[src/rtl/memory_controller_if.sv]
// Bundle of the two requester ports and the memory-array side of the controller.
// The controller uses the slave modport; the requester/array side uses master.
interface memory_controller_if #(
    parameter int ADDR_W = 3,
    parameter int DATA_W = 8
);
    // Requester A
    logic              a_req;
    logic              a_we;
    logic [ADDR_W-1:0] a_addr;
    logic [DATA_W-1:0] a_wdata;
    logic              a_ack;
    logic [DATA_W-1:0] a_rdata;
    // Requester B
    logic              b_req;
    logic              b_we;
    logic [ADDR_W-1:0] b_addr;
    logic [DATA_W-1:0] b_wdata;
    logic              b_ack;
    logic [DATA_W-1:0] b_rdata;
    // Status
    logic              busy;
    // Memory array side
    logic              mem_op;
    logic              mem_select;
    logic [ADDR_W-1:0] mem_address;
    logic [DATA_W-1:0] mem_wdata;
    logic [DATA_W-1:0] mem_rdata;

    modport slave (
        input  a_req, a_we, a_addr, a_wdata,
        output a_ack, a_rdata,
        input  b_req, b_we, b_addr, b_wdata,
        output b_ack, b_rdata,
        output busy,
        output mem_op, mem_select, mem_address, mem_wdata,
        input  mem_rdata
    );

    modport master (
        output a_req, a_we, a_addr, a_wdata,
        input  a_ack, a_rdata,
        output b_req, b_we, b_addr, b_wdata,
        input  b_ack, b_rdata,
        input  busy,
        input  mem_op, mem_select, mem_address, mem_wdata,
        output mem_rdata
    );
endinterface

[src/rtl/memory_controller.sv]
// Two-port round-robin request/acknowledge controller in front of the 8x8 memory
// array. Each transaction runs IDLE -> SETUP -> ACCESS (ACCESS_CYCLES) -> DONE,
// holding address/op/data stable around a select pulse and returning a one-cycle ack.
module memory_controller #(
    parameter int ADDR_W        = 3,
    parameter int DATA_W        = 8,
    parameter int ACCESS_CYCLES = 1
) (
    input  logic                clk,
    input  logic                reset,
    memory_controller_if.slave  bus
);
    localparam int CNT_W = (ACCESS_CYCLES > 1) ? $clog2(ACCESS_CYCLES) : 1;
    localparam logic [CNT_W-1:0] CNT_LOAD = CNT_W'(ACCESS_CYCLES - 1);

    typedef enum logic [1:0] {
        StIdle,
        StSetup,
        StAccess,
        StDone
    } state_t;

    state_t            state_q, state_d;
    logic [CNT_W-1:0]  cnt_q, cnt_d;
    logic              grant_q, grant_d;          // 0 = A, 1 = B
    logic              last_grant_q, last_grant_d;
    logic              op_q, op_d;
    logic [ADDR_W-1:0] addr_q, addr_d;
    logic [DATA_W-1:0] wdata_q, wdata_d;
    logic [DATA_W-1:0] a_rdata_q, a_rdata_d;
    logic [DATA_W-1:0] b_rdata_q, b_rdata_d;

    // State and datapath registers; last_grant resets to B so A wins the first tie.
    always_ff @(posedge clk) begin
        if (reset) begin
            state_q      <= StIdle;
            cnt_q        <= '0;
            grant_q      <= 1'b0;
            last_grant_q <= 1'b1;
            op_q         <= 1'b0;
            addr_q       <= '0;
            wdata_q      <= '0;
            a_rdata_q    <= '0;
            b_rdata_q    <= '0;
        end else begin
            state_q      <= state_d;
            cnt_q        <= cnt_d;
            grant_q      <= grant_d;
            last_grant_q <= last_grant_d;
            op_q         <= op_d;
            addr_q       <= addr_d;
            wdata_q      <= wdata_d;
            a_rdata_q    <= a_rdata_d;
            b_rdata_q    <= b_rdata_d;
        end
    end

    // Next-state: arbitrate and capture in IDLE, time the select window, update fairness in DONE.
    always_comb begin
        state_d      = state_q;
        cnt_d        = cnt_q;
        grant_d      = grant_q;
        last_grant_d = last_grant_q;
        op_d         = op_q;
        addr_d       = addr_q;
        wdata_d      = wdata_q;
        a_rdata_d    = a_rdata_q;
        b_rdata_d    = b_rdata_q;

        unique case (state_q)
            StIdle: begin
                if (bus.a_req || bus.b_req) begin
                    // On a tie the port that did not win last time is served.
                    grant_d = (bus.a_req && bus.b_req) ? ~last_grant_q : bus.b_req;
                    op_d    = grant_d ? bus.b_we    : bus.a_we;
                    addr_d  = grant_d ? bus.b_addr  : bus.a_addr;
                    wdata_d = grant_d ? bus.b_wdata : bus.a_wdata;
                    state_d = StSetup;
                end
            end
            StSetup: begin
                cnt_d   = CNT_LOAD;
                state_d = StAccess;
            end
            StAccess: begin
                if (cnt_q == '0) begin
                    state_d = StDone;
                    if (!op_q) begin
                        if (grant_q) begin
                            b_rdata_d = bus.mem_rdata;
                        end else begin
                            a_rdata_d = bus.mem_rdata;
                        end
                    end
                end else begin
                    cnt_d = cnt_q - CNT_W'(1);
                end
            end
            StDone: begin
                last_grant_d = grant_q;
                state_d      = StIdle;
            end
            default: state_d = StIdle;
        endcase
    end

    // Outputs are decoded from registered state only, so they are glitch-free.
    assign bus.busy        = (state_q != StIdle);
    assign bus.mem_select  = (state_q == StAccess);
    assign bus.mem_op      = op_q;
    assign bus.mem_address = addr_q;
    assign bus.mem_wdata   = wdata_q;
    assign bus.a_ack       = (state_q == StDone) && !grant_q;
    assign bus.b_ack       = (state_q == StDone) && grant_q;
    assign bus.a_rdata     = a_rdata_q;
    assign bus.b_rdata     = b_rdata_q;

endmodule

[src/flat_wrapper.sv]
// flat-port wrapper written by rule: the top's interface ports become plain ports
module memory_controller_flat 
#(
    parameter int ADDR_W        = 3,
    parameter int DATA_W        = 8,
    parameter int ACCESS_CYCLES = 1
)
  (clk, reset, bus_a_req, bus_a_we, bus_a_addr, bus_a_wdata, bus_a_ack, bus_a_rdata, bus_b_req, bus_b_we, bus_b_addr, bus_b_wdata, bus_b_ack, bus_b_rdata, bus_busy, bus_mem_op, bus_mem_select, bus_mem_address, bus_mem_wdata, bus_mem_rdata);
  memory_controller_if #(.ADDR_W(ADDR_W), .DATA_W(DATA_W)) bus_i ();
  input  logic clk;
  input  logic reset;
  input wire logic [$bits(bus_i.a_req)-1:0] bus_a_req;
  input wire logic [$bits(bus_i.a_we)-1:0] bus_a_we;
  input wire logic [$bits(bus_i.a_addr)-1:0] bus_a_addr;
  input wire logic [$bits(bus_i.a_wdata)-1:0] bus_a_wdata;
  output wire logic [$bits(bus_i.a_ack)-1:0] bus_a_ack;
  output wire logic [$bits(bus_i.a_rdata)-1:0] bus_a_rdata;
  input wire logic [$bits(bus_i.b_req)-1:0] bus_b_req;
  input wire logic [$bits(bus_i.b_we)-1:0] bus_b_we;
  input wire logic [$bits(bus_i.b_addr)-1:0] bus_b_addr;
  input wire logic [$bits(bus_i.b_wdata)-1:0] bus_b_wdata;
  output wire logic [$bits(bus_i.b_ack)-1:0] bus_b_ack;
  output wire logic [$bits(bus_i.b_rdata)-1:0] bus_b_rdata;
  output wire logic [$bits(bus_i.busy)-1:0] bus_busy;
  output wire logic [$bits(bus_i.mem_op)-1:0] bus_mem_op;
  output wire logic [$bits(bus_i.mem_select)-1:0] bus_mem_select;
  output wire logic [$bits(bus_i.mem_address)-1:0] bus_mem_address;
  output wire logic [$bits(bus_i.mem_wdata)-1:0] bus_mem_wdata;
  input wire logic [$bits(bus_i.mem_rdata)-1:0] bus_mem_rdata;
  assign bus_i.a_req = bus_a_req;
  assign bus_i.a_we = bus_a_we;
  assign bus_i.a_addr = bus_a_addr;
  assign bus_i.a_wdata = bus_a_wdata;
  assign bus_a_ack = bus_i.a_ack;
  assign bus_a_rdata = bus_i.a_rdata;
  assign bus_i.b_req = bus_b_req;
  assign bus_i.b_we = bus_b_we;
  assign bus_i.b_addr = bus_b_addr;
  assign bus_i.b_wdata = bus_b_wdata;
  assign bus_b_ack = bus_i.b_ack;
  assign bus_b_rdata = bus_i.b_rdata;
  assign bus_busy = bus_i.busy;
  assign bus_mem_op = bus_i.mem_op;
  assign bus_mem_select = bus_i.mem_select;
  assign bus_mem_address = bus_i.mem_address;
  assign bus_mem_wdata = bus_i.mem_wdata;
  assign bus_i.mem_rdata = bus_mem_rdata;
  memory_controller #(.ADDR_W(ADDR_W), .DATA_W(DATA_W), .ACCESS_CYCLES(ACCESS_CYCLES)) u_core (.clk(clk), .reset(reset), .bus(bus_i));
endmodule
[config.mk]
export PLATFORM = ihp-sg13g2
export DESIGN_NAME = memory_controller_flat
export DESIGN_NICKNAME = d
export VERILOG_FILES = /design/src/rtl/memory_controller_if.sv /design/src/rtl/memory_controller.sv /design/src/flat_wrapper.sv
export SDC_FILE = /design/constraint.sdc
export NUM_CORES = 1
export LEC_CHECK = 0
export CORE_ASPECT_RATIO = 0.5
export CORE_MARGIN = 20
export CORE_UTILIZATION = 29
export DETAILED_ROUTE_END_ITERATION = 10
export DONT_BUFFER_PORTS = 1
export SYNTH_ARGS = -nofsm -noshare
export SYNTH_HDL_FRONTEND = slang
export SYNTH_SLANG_ARGS = --single-unit
[constraint.sdc]
create_clock -name clk -period 1.2 [get_ports clk]
set_clock_uncertainty 0.15 [all_clocks]
set_input_delay 0.24 -clock clk [delete_from_list [all_inputs] [get_ports clk]]
set_output_delay 0.24 -clock clk [all_outputs]
set_load 0.02 [all_outputs]
==> flow_summary.json, run 1 <==
{
  "status": "finished with violations",
  "violations": "hold timing",
  "cp_cell_sequence": "nand2_1 > buf_1 > a221oi_1 > a221oi_1",
  "hold_viol": 9,
  "fin_tns_setup_ns": 0,
  "seq_area_frac_synth_pct": 50.2,
  "fin_crit_sh_pct": 91.8,
  "cts_made_buffers": 9,
  "critical_path.max_fanout": 8,
  "synthCells": 172,
  "drive_gt1_share_pct": 10.0,
  "hold_ws_ns": -0.00517,
  "synth_mux_area_share_pct": 9.29,
  "die_h_um": 113,
  "synth_cell_types": 24,
  "die-area_um2": 21200,
  "grt_max_degree": 40,
  "grt_pass1_wl_um": 10000,
  "core_um2": 9960,
  "max_slew_margin_pct": 91.9,
  "ys.flop_type": "dfrbpq_1",
  "synth_comb_area_leader": "compound AO/OA/AOI/OAI gates",
  "yosysWarnings": 1,
  "synth_top_cell_area_share_pct": 50.2,
  "fin_crit_ns": 1.10,
  "synth_xor_area_share_pct": 0.465,
  "die_w_um": 187,
  "setup_viol": 0,
  "power.total_mw": 2.71,
  "synth_seq_cells": 32,
  "drv_fanout": 0,
  "htree_num_levels": 3,
  "syn_area_per_cell_um2": 18.2,
  "layout.nets": 247,
  "worstPathArrival_ns": 0.99,
  "wire_per_inst_um": 32.6,
  "vdd_ir_drop_max_v": 0.00616,
  "ant_nets": 0,
  "drv_slew": 0,
  "nWellTaps": 0,
  "critPathKind": "flip-flop to flip-flop",
  "track_usage_pct": 4.53,
  "via_count": 1274,
  "synth.top_cells.by_area": "dfrbpq_1, a221oi_1, mux2_1",
  "wl_um": 6820,
  "io_buffers": 0,
  "drtIter0Drc": 78,
  "fin_cells": 209,
  "n_antenna_cell": 0,
  "clock_sinks": 32,
  "tritoncts": "done",
  "cap_viol_max_count": 0,
  "area_growth_pct": 11.8,
  "synth_compound_area_share_pct": 15.5,
  "timing.fmax_mhz": 908,
  "synth_most_common_cell": "dfrbpq_1",
  "start_kind": "flip-flop",
  "first_pass_iters": 4,
  "endpoint_kind": "flip-flop",
  "clockRootBuffer": "buf_8",
  "dpl.hpwl_um": 5350,
  "clock_latency_ns": 0.17,
  "rows": 18,
  "yosys.area.top_type": "dfrbpq_1",
  "vias_per_cell": 6.10,
  "critical-path-top-cell-by-count": "a221oi_1",
  "worstMarginPinSlew_ns": 0.203,
  "fillers": 650,
  "grt_pass1_vias": 1316,
  "antenna_found_initial": 0,
  "cts.clk_slew.worst_paths_ns": 0.03,
  "ios": 68,
  "grt_overflow": 0,
  "synth-simple-area-share_pct": 15.5,
  "cts_buffer_depth": 2,
  "power_density_nw_per_um2": 775,
  "drcViolationCount": 0,
  "gp_congestion": 0.499,
  "required_ns": 1.08,
  "synth.top_cells.by_count": "dfrbpq_1, a221oi_1, nor2b_1",
  "place_inst": 198,
  "rsz0062_at_grt": "no",
  "cpPeakStageDelay_ns": 0.19,
  "synth_area_um2": 3120,
  "power_leakage_nw": 418,
  "start_util_pct": 31.4,
  "hold_class": "primary input to flip-flop",
  "slowest_stage": "dfrbpq_1"
}
## power by group
group | internal, mW | total (mW) | switching (mW)
combinational | 0.105 | 0.231 | 0.126
sequential | 1.55 | 1.63 | 0.0815
clock | 0.549 | 0.849 | 0.300
total | 2.20 | 2.71 | 0.508
## flip-flops by register name (all words and copies together), names as in the netlist
| register | cells |
|---|---|
| u_core.bus.mem_wdata | 8 |
| u_core.bus.b_rdata | 8 |
| u_core.bus.a_rdata | 8 |
| u_core.bus.mem_address | 3 |
| u_core.bus.mem_op | 1 |
| u_core.last_grant_q | 1 |
| u_core.state_q | 2 |
| u_core.grant_q | 1 |
## area by class of cell
class                   count  area [um^2]  share of cell area, %
flip-flops and latches     32         1570                   44.9
repair buffers             12          120                   3.43
inverters                  15         85.3                   2.44
clock buffers               9          212                   6.07
tie cells                  32          232                   6.65
multi-input cells         109         1280                   36.5
## worst paths after layout
kind	from	cells after the start	slack [ns]	to
min	reset	1	-0.005	u_core.bus.mem_wdata[7]$_SDFFE_PP0P_
max reg2reg	u_core.last_grant_q$_SDFFE_PP1P_	4	0.1	u_core.bus.mem_wdata[4]$_SDFFE_PP0P_
max	u_core.last_grant_q$_SDFFE_PP1P_	4	0.1	u_core.bus.mem_wdata[4]$_SDFFE_PP0P_
min reg2reg	u_core.last_grant_q$_SDFFE_PP1P_	2	0.19	u_core.last_grant_q$_SDFFE_PP1P_
## cells by family (layout without fill, tap and decap cells)
family / after synthesis / count (layout)
AO/OA/AOI/OAI: 39 / 39
XOR/XNOR: 1 / 1
other: 1 / 32
flip-flops: 32 / 32
AND/OR/NAND/NOR: 53 / 53
buffers and inverters: 30 / 36
multiplexers: 16 / 16
## cells in the final DEF (no fill, tap or decap), types with 4 or more instances in the layout
cell type  instances
buf_2              4
mux2_1            16
o21ai_1           13
nor2_1             4
buf_8              9
buf_1              5
tiehi             32
inv_1             13
a221oi_1          24
dfrbpq_1          31
and2_1            13
nor2b_1           24
## metrics by stage
step	worst slack (ns)	hold WS (ns)	cell area (um^2)	utilization, %
floorplan	0.162	0.166	3350	-
global placement	0.0901	0.177	3250	32.6
detailed placement	0.0658	0.179	3250	32.6
CTS	0.0557	0.000175	3490	35.0
global route	0.00423	0.0121	3490	35.1
finish	0.0987	-0.00517	3490	35.1
## worst max-delay path, delay by kind of cell (launching register included)
family	cells	cell delay [ns]
AOI/OAI and AO/OA	2	0.29
DFF	1	0.19
and+or+nand+nor	1	0.15
buffers and inverters	1	0.19
## layer usage
metal | wire, um | vias to the layer above | GRT usage, %
Metal1 | - | 674 | -
Metal2 | 3880 | 570 | 12.0
Metal3 | 2810 | 30 | 6.76
Metal4 | 131 | 0 | 0
Metal5 | 0 | - | 0
## repair_timing
item | CTS | global route
endpoints found under the setup margin | 0 | 8
hold buffers | 2 | 0
setup buffers | 0 | 0
endpoints found under the hold margin | 1 | 0
gates resized for setup | 0 | 2
No activity file was read; power rests on OpenSTA's default activity.
==> run 2, diff against run 1 <==
--- a/config.mk
+++ b/config.mk
@@ -10,6 +10,7 @@
 export CORE_UTILIZATION = 29
 export DETAILED_ROUTE_END_ITERATION = 10
 export DONT_BUFFER_PORTS = 1
+export PLACE_DENSITY = 0.42
 export SYNTH_ARGS = -nofsm -noshare
 export SYNTH_HDL_FRONTEND = slang
 export SYNTH_SLANG_ARGS = --single-unit
==> flow_summary.json, run 2 (synthesis gave the netlist of run 1 again) <==
{
  "required_ns": 0.81,
  "cap_viol_max_count": 0,
  "hold_viol": 0,
  "core_um2": 9960,
  "wl_metal2_um": 3450,
  "drv_slew": 0,
  "htree_num_levels": 3,
  "layout.nets": 253,
  "first_pass_iters": 4,
  "critPathKind": "flip-flop to output pin",
  "clockRootBuffer": "buf_8",
  "grt_overflow": 0,
  "setup_viol": 0,
  "worstPathArrival_ns": 0.73,
  "cts_setup_buffers": 0,
  "endpoint_kind": "output pin",
  "status": "completed",
  "wl_metal3_um": 3520,
  "fin_crit_sh_pct": 93.5,
  "critPathBufInv": 2,
  "nWellTaps": 0,
  "ios": 68,
  "die-area_um2": 21200,
  "drtIter0Drc": 72,
  "die_w_um": 187,
  "cp_cell_sequence": "nor2_2 > inv_2 > buf_8",
  "ant_nets": 0,
  "clock_latency_ns": 0.17,
  "grt_pass1_wl_um": 10400,
  "clock_sinks": 32,
  "grt_max_degree": 30,
  "cpPeakStageDelay_ns": 0.23,
  "start_util_pct": 31.4,
  "timing.fmax_mhz": 891,
  "slowest_stage": "dfrbpq_1",
  "vdd_ir_drop_max_v": 0.00276,
  "io_buffers": 0,
  "via_count": 1255,
  "die_h_um": 113,
  "worstMarginPinSlew_ns": 0.203,
  "wire_per_inst_um": 33.3,
  "dpl.hpwl_um": 5270,
  "utilization_pct": 35.9,
  "rsz0062_at_grt": "no",
  "fin_crit_ns": 1.12,
  "gp_congestion": 0.509,
  "cts.clk_slew.worst_paths_ns": 0.03,
  "hold_class": "primary input to flip-flop",
  "cts_made_buffers": 9,
  "cts_buffer_depth": 2,
  "route.metal4.wl_um": 188,
  "wl_um": 7160,
  "track_usage_pct": 4.67,
  "start_kind": "flip-flop",
  "area_growth_pct": 14.4,
  "critical_path.max_fanout": 8,
  "vias_per_cell": 5.84,
  "power_leakage_nw": 414,
  "tritoncts": "done",
  "grt_pass1_vias": 1395,
  "cp_top_family": "flip-flops",
  "drcViolationCount": 0,
  "antenna_found_initial": 0,
  "power_density_nw_per_um2": 765,
  "fin_tns_setup_ns": 0,
  "layout_common_cells": "dfrbpq_1, tiehi, nor2b_1, a221oi_1, mux2_1",
  "drive_gt1_share_pct": 9.30,
  "rows": 18,
  "fillers": 648,
  "drv_fanout": 0,
  "max_slew_margin_pct": 91.9,
  "n_antenna_cell": 0
}
[run 2: cell types whose count changed in the layout (fill, tap and decap cells not counted), sizes merged]
cell         change
dlygate4sd3      +2
buf              +4
[run 2: power breakdown]
part	internal (mW)	total (mW)	switching, mW
Sequential	1.55	1.62	0.0758
Combinational	0.119	0.257	0.138
Clock	0.549	0.858	0.309
Total	2.21	2.74	0.522
[run 2: worst register-to-register path, stage delays in order (launching register included)]
cell	delay (ns)
dfrbpq_1	0.23
nor2_2	0.11
nand2b_2	0.13
buf_2	0.15
a221oi_1	0.16
[run 2: worst paths after layout]
check	cells after the start	endpoint	from	slack (ns)
max reg2reg	4	u_core.bus.mem_wdata[3]$_SDFFE_PP0P_	u_core.state_q[0]$_SDFFE_PP0P_	0.12
max	3	bus_busy	u_core.state_q[0]$_SDFFE_PP0P_	0.08
min reg2reg	2	u_core.last_grant_q$_SDFFE_PP1P_	u_core.last_grant_q$_SDFFE_PP1P_	0.20
min	1	u_core.last_grant_q$_SDFFE_PP1P_	reset	0.02
[run 2: what timing repair did]
action                                 in CTS  in global routing
resized for setup                           0                  0
endpoints found under the hold margin      10                  0
hold buffers                                4                  0
[run 2: layer usage]
layer	vias to the layer above	track usage, %	part of all wire [%]
Metal1	687	-	-
Metal2	551	10.8	48
Metal3	17	8.16	49
Metal4	0	0	2.6
Metal5	-	0	0
[run 2: cell type report]
| class | instances | area [um^2] | area share [%] |
|---|---|---|---|
| clock buffer | 9 | 212 | 5.94 |
| inverter | 15 | 85.3 | 2.39 |
| multi-input combinational | 109 | 1270 | 35.6 |
| sequential | 32 | 1570 | 43.9 |
| tie | 32 | 232 | 6.50 |
| timing repair buffer | 18 | 203 | 5.69 |
[run 2: metrics by stage]
stage / setup slack, ns / power, mW / area (um^2) / cells / hold slack [ns]
floorplan: 0.162 / 1.83 / 3350 / 203 / 0.166
global placement: 0.118 / 1.88 / 3290 / 201 / 0.168
detailed placement: 0.101 / 1.88 / 3290 / 201 / 0.169
CTS: 0.0633 / 2.77 / 3570 / 214 / 0.0236
global route: 0.0113 / 2.85 / 3570 / 215 / 0.0245
finish: 0.0780 / 2.74 / 3570 / 215 / 0.0198
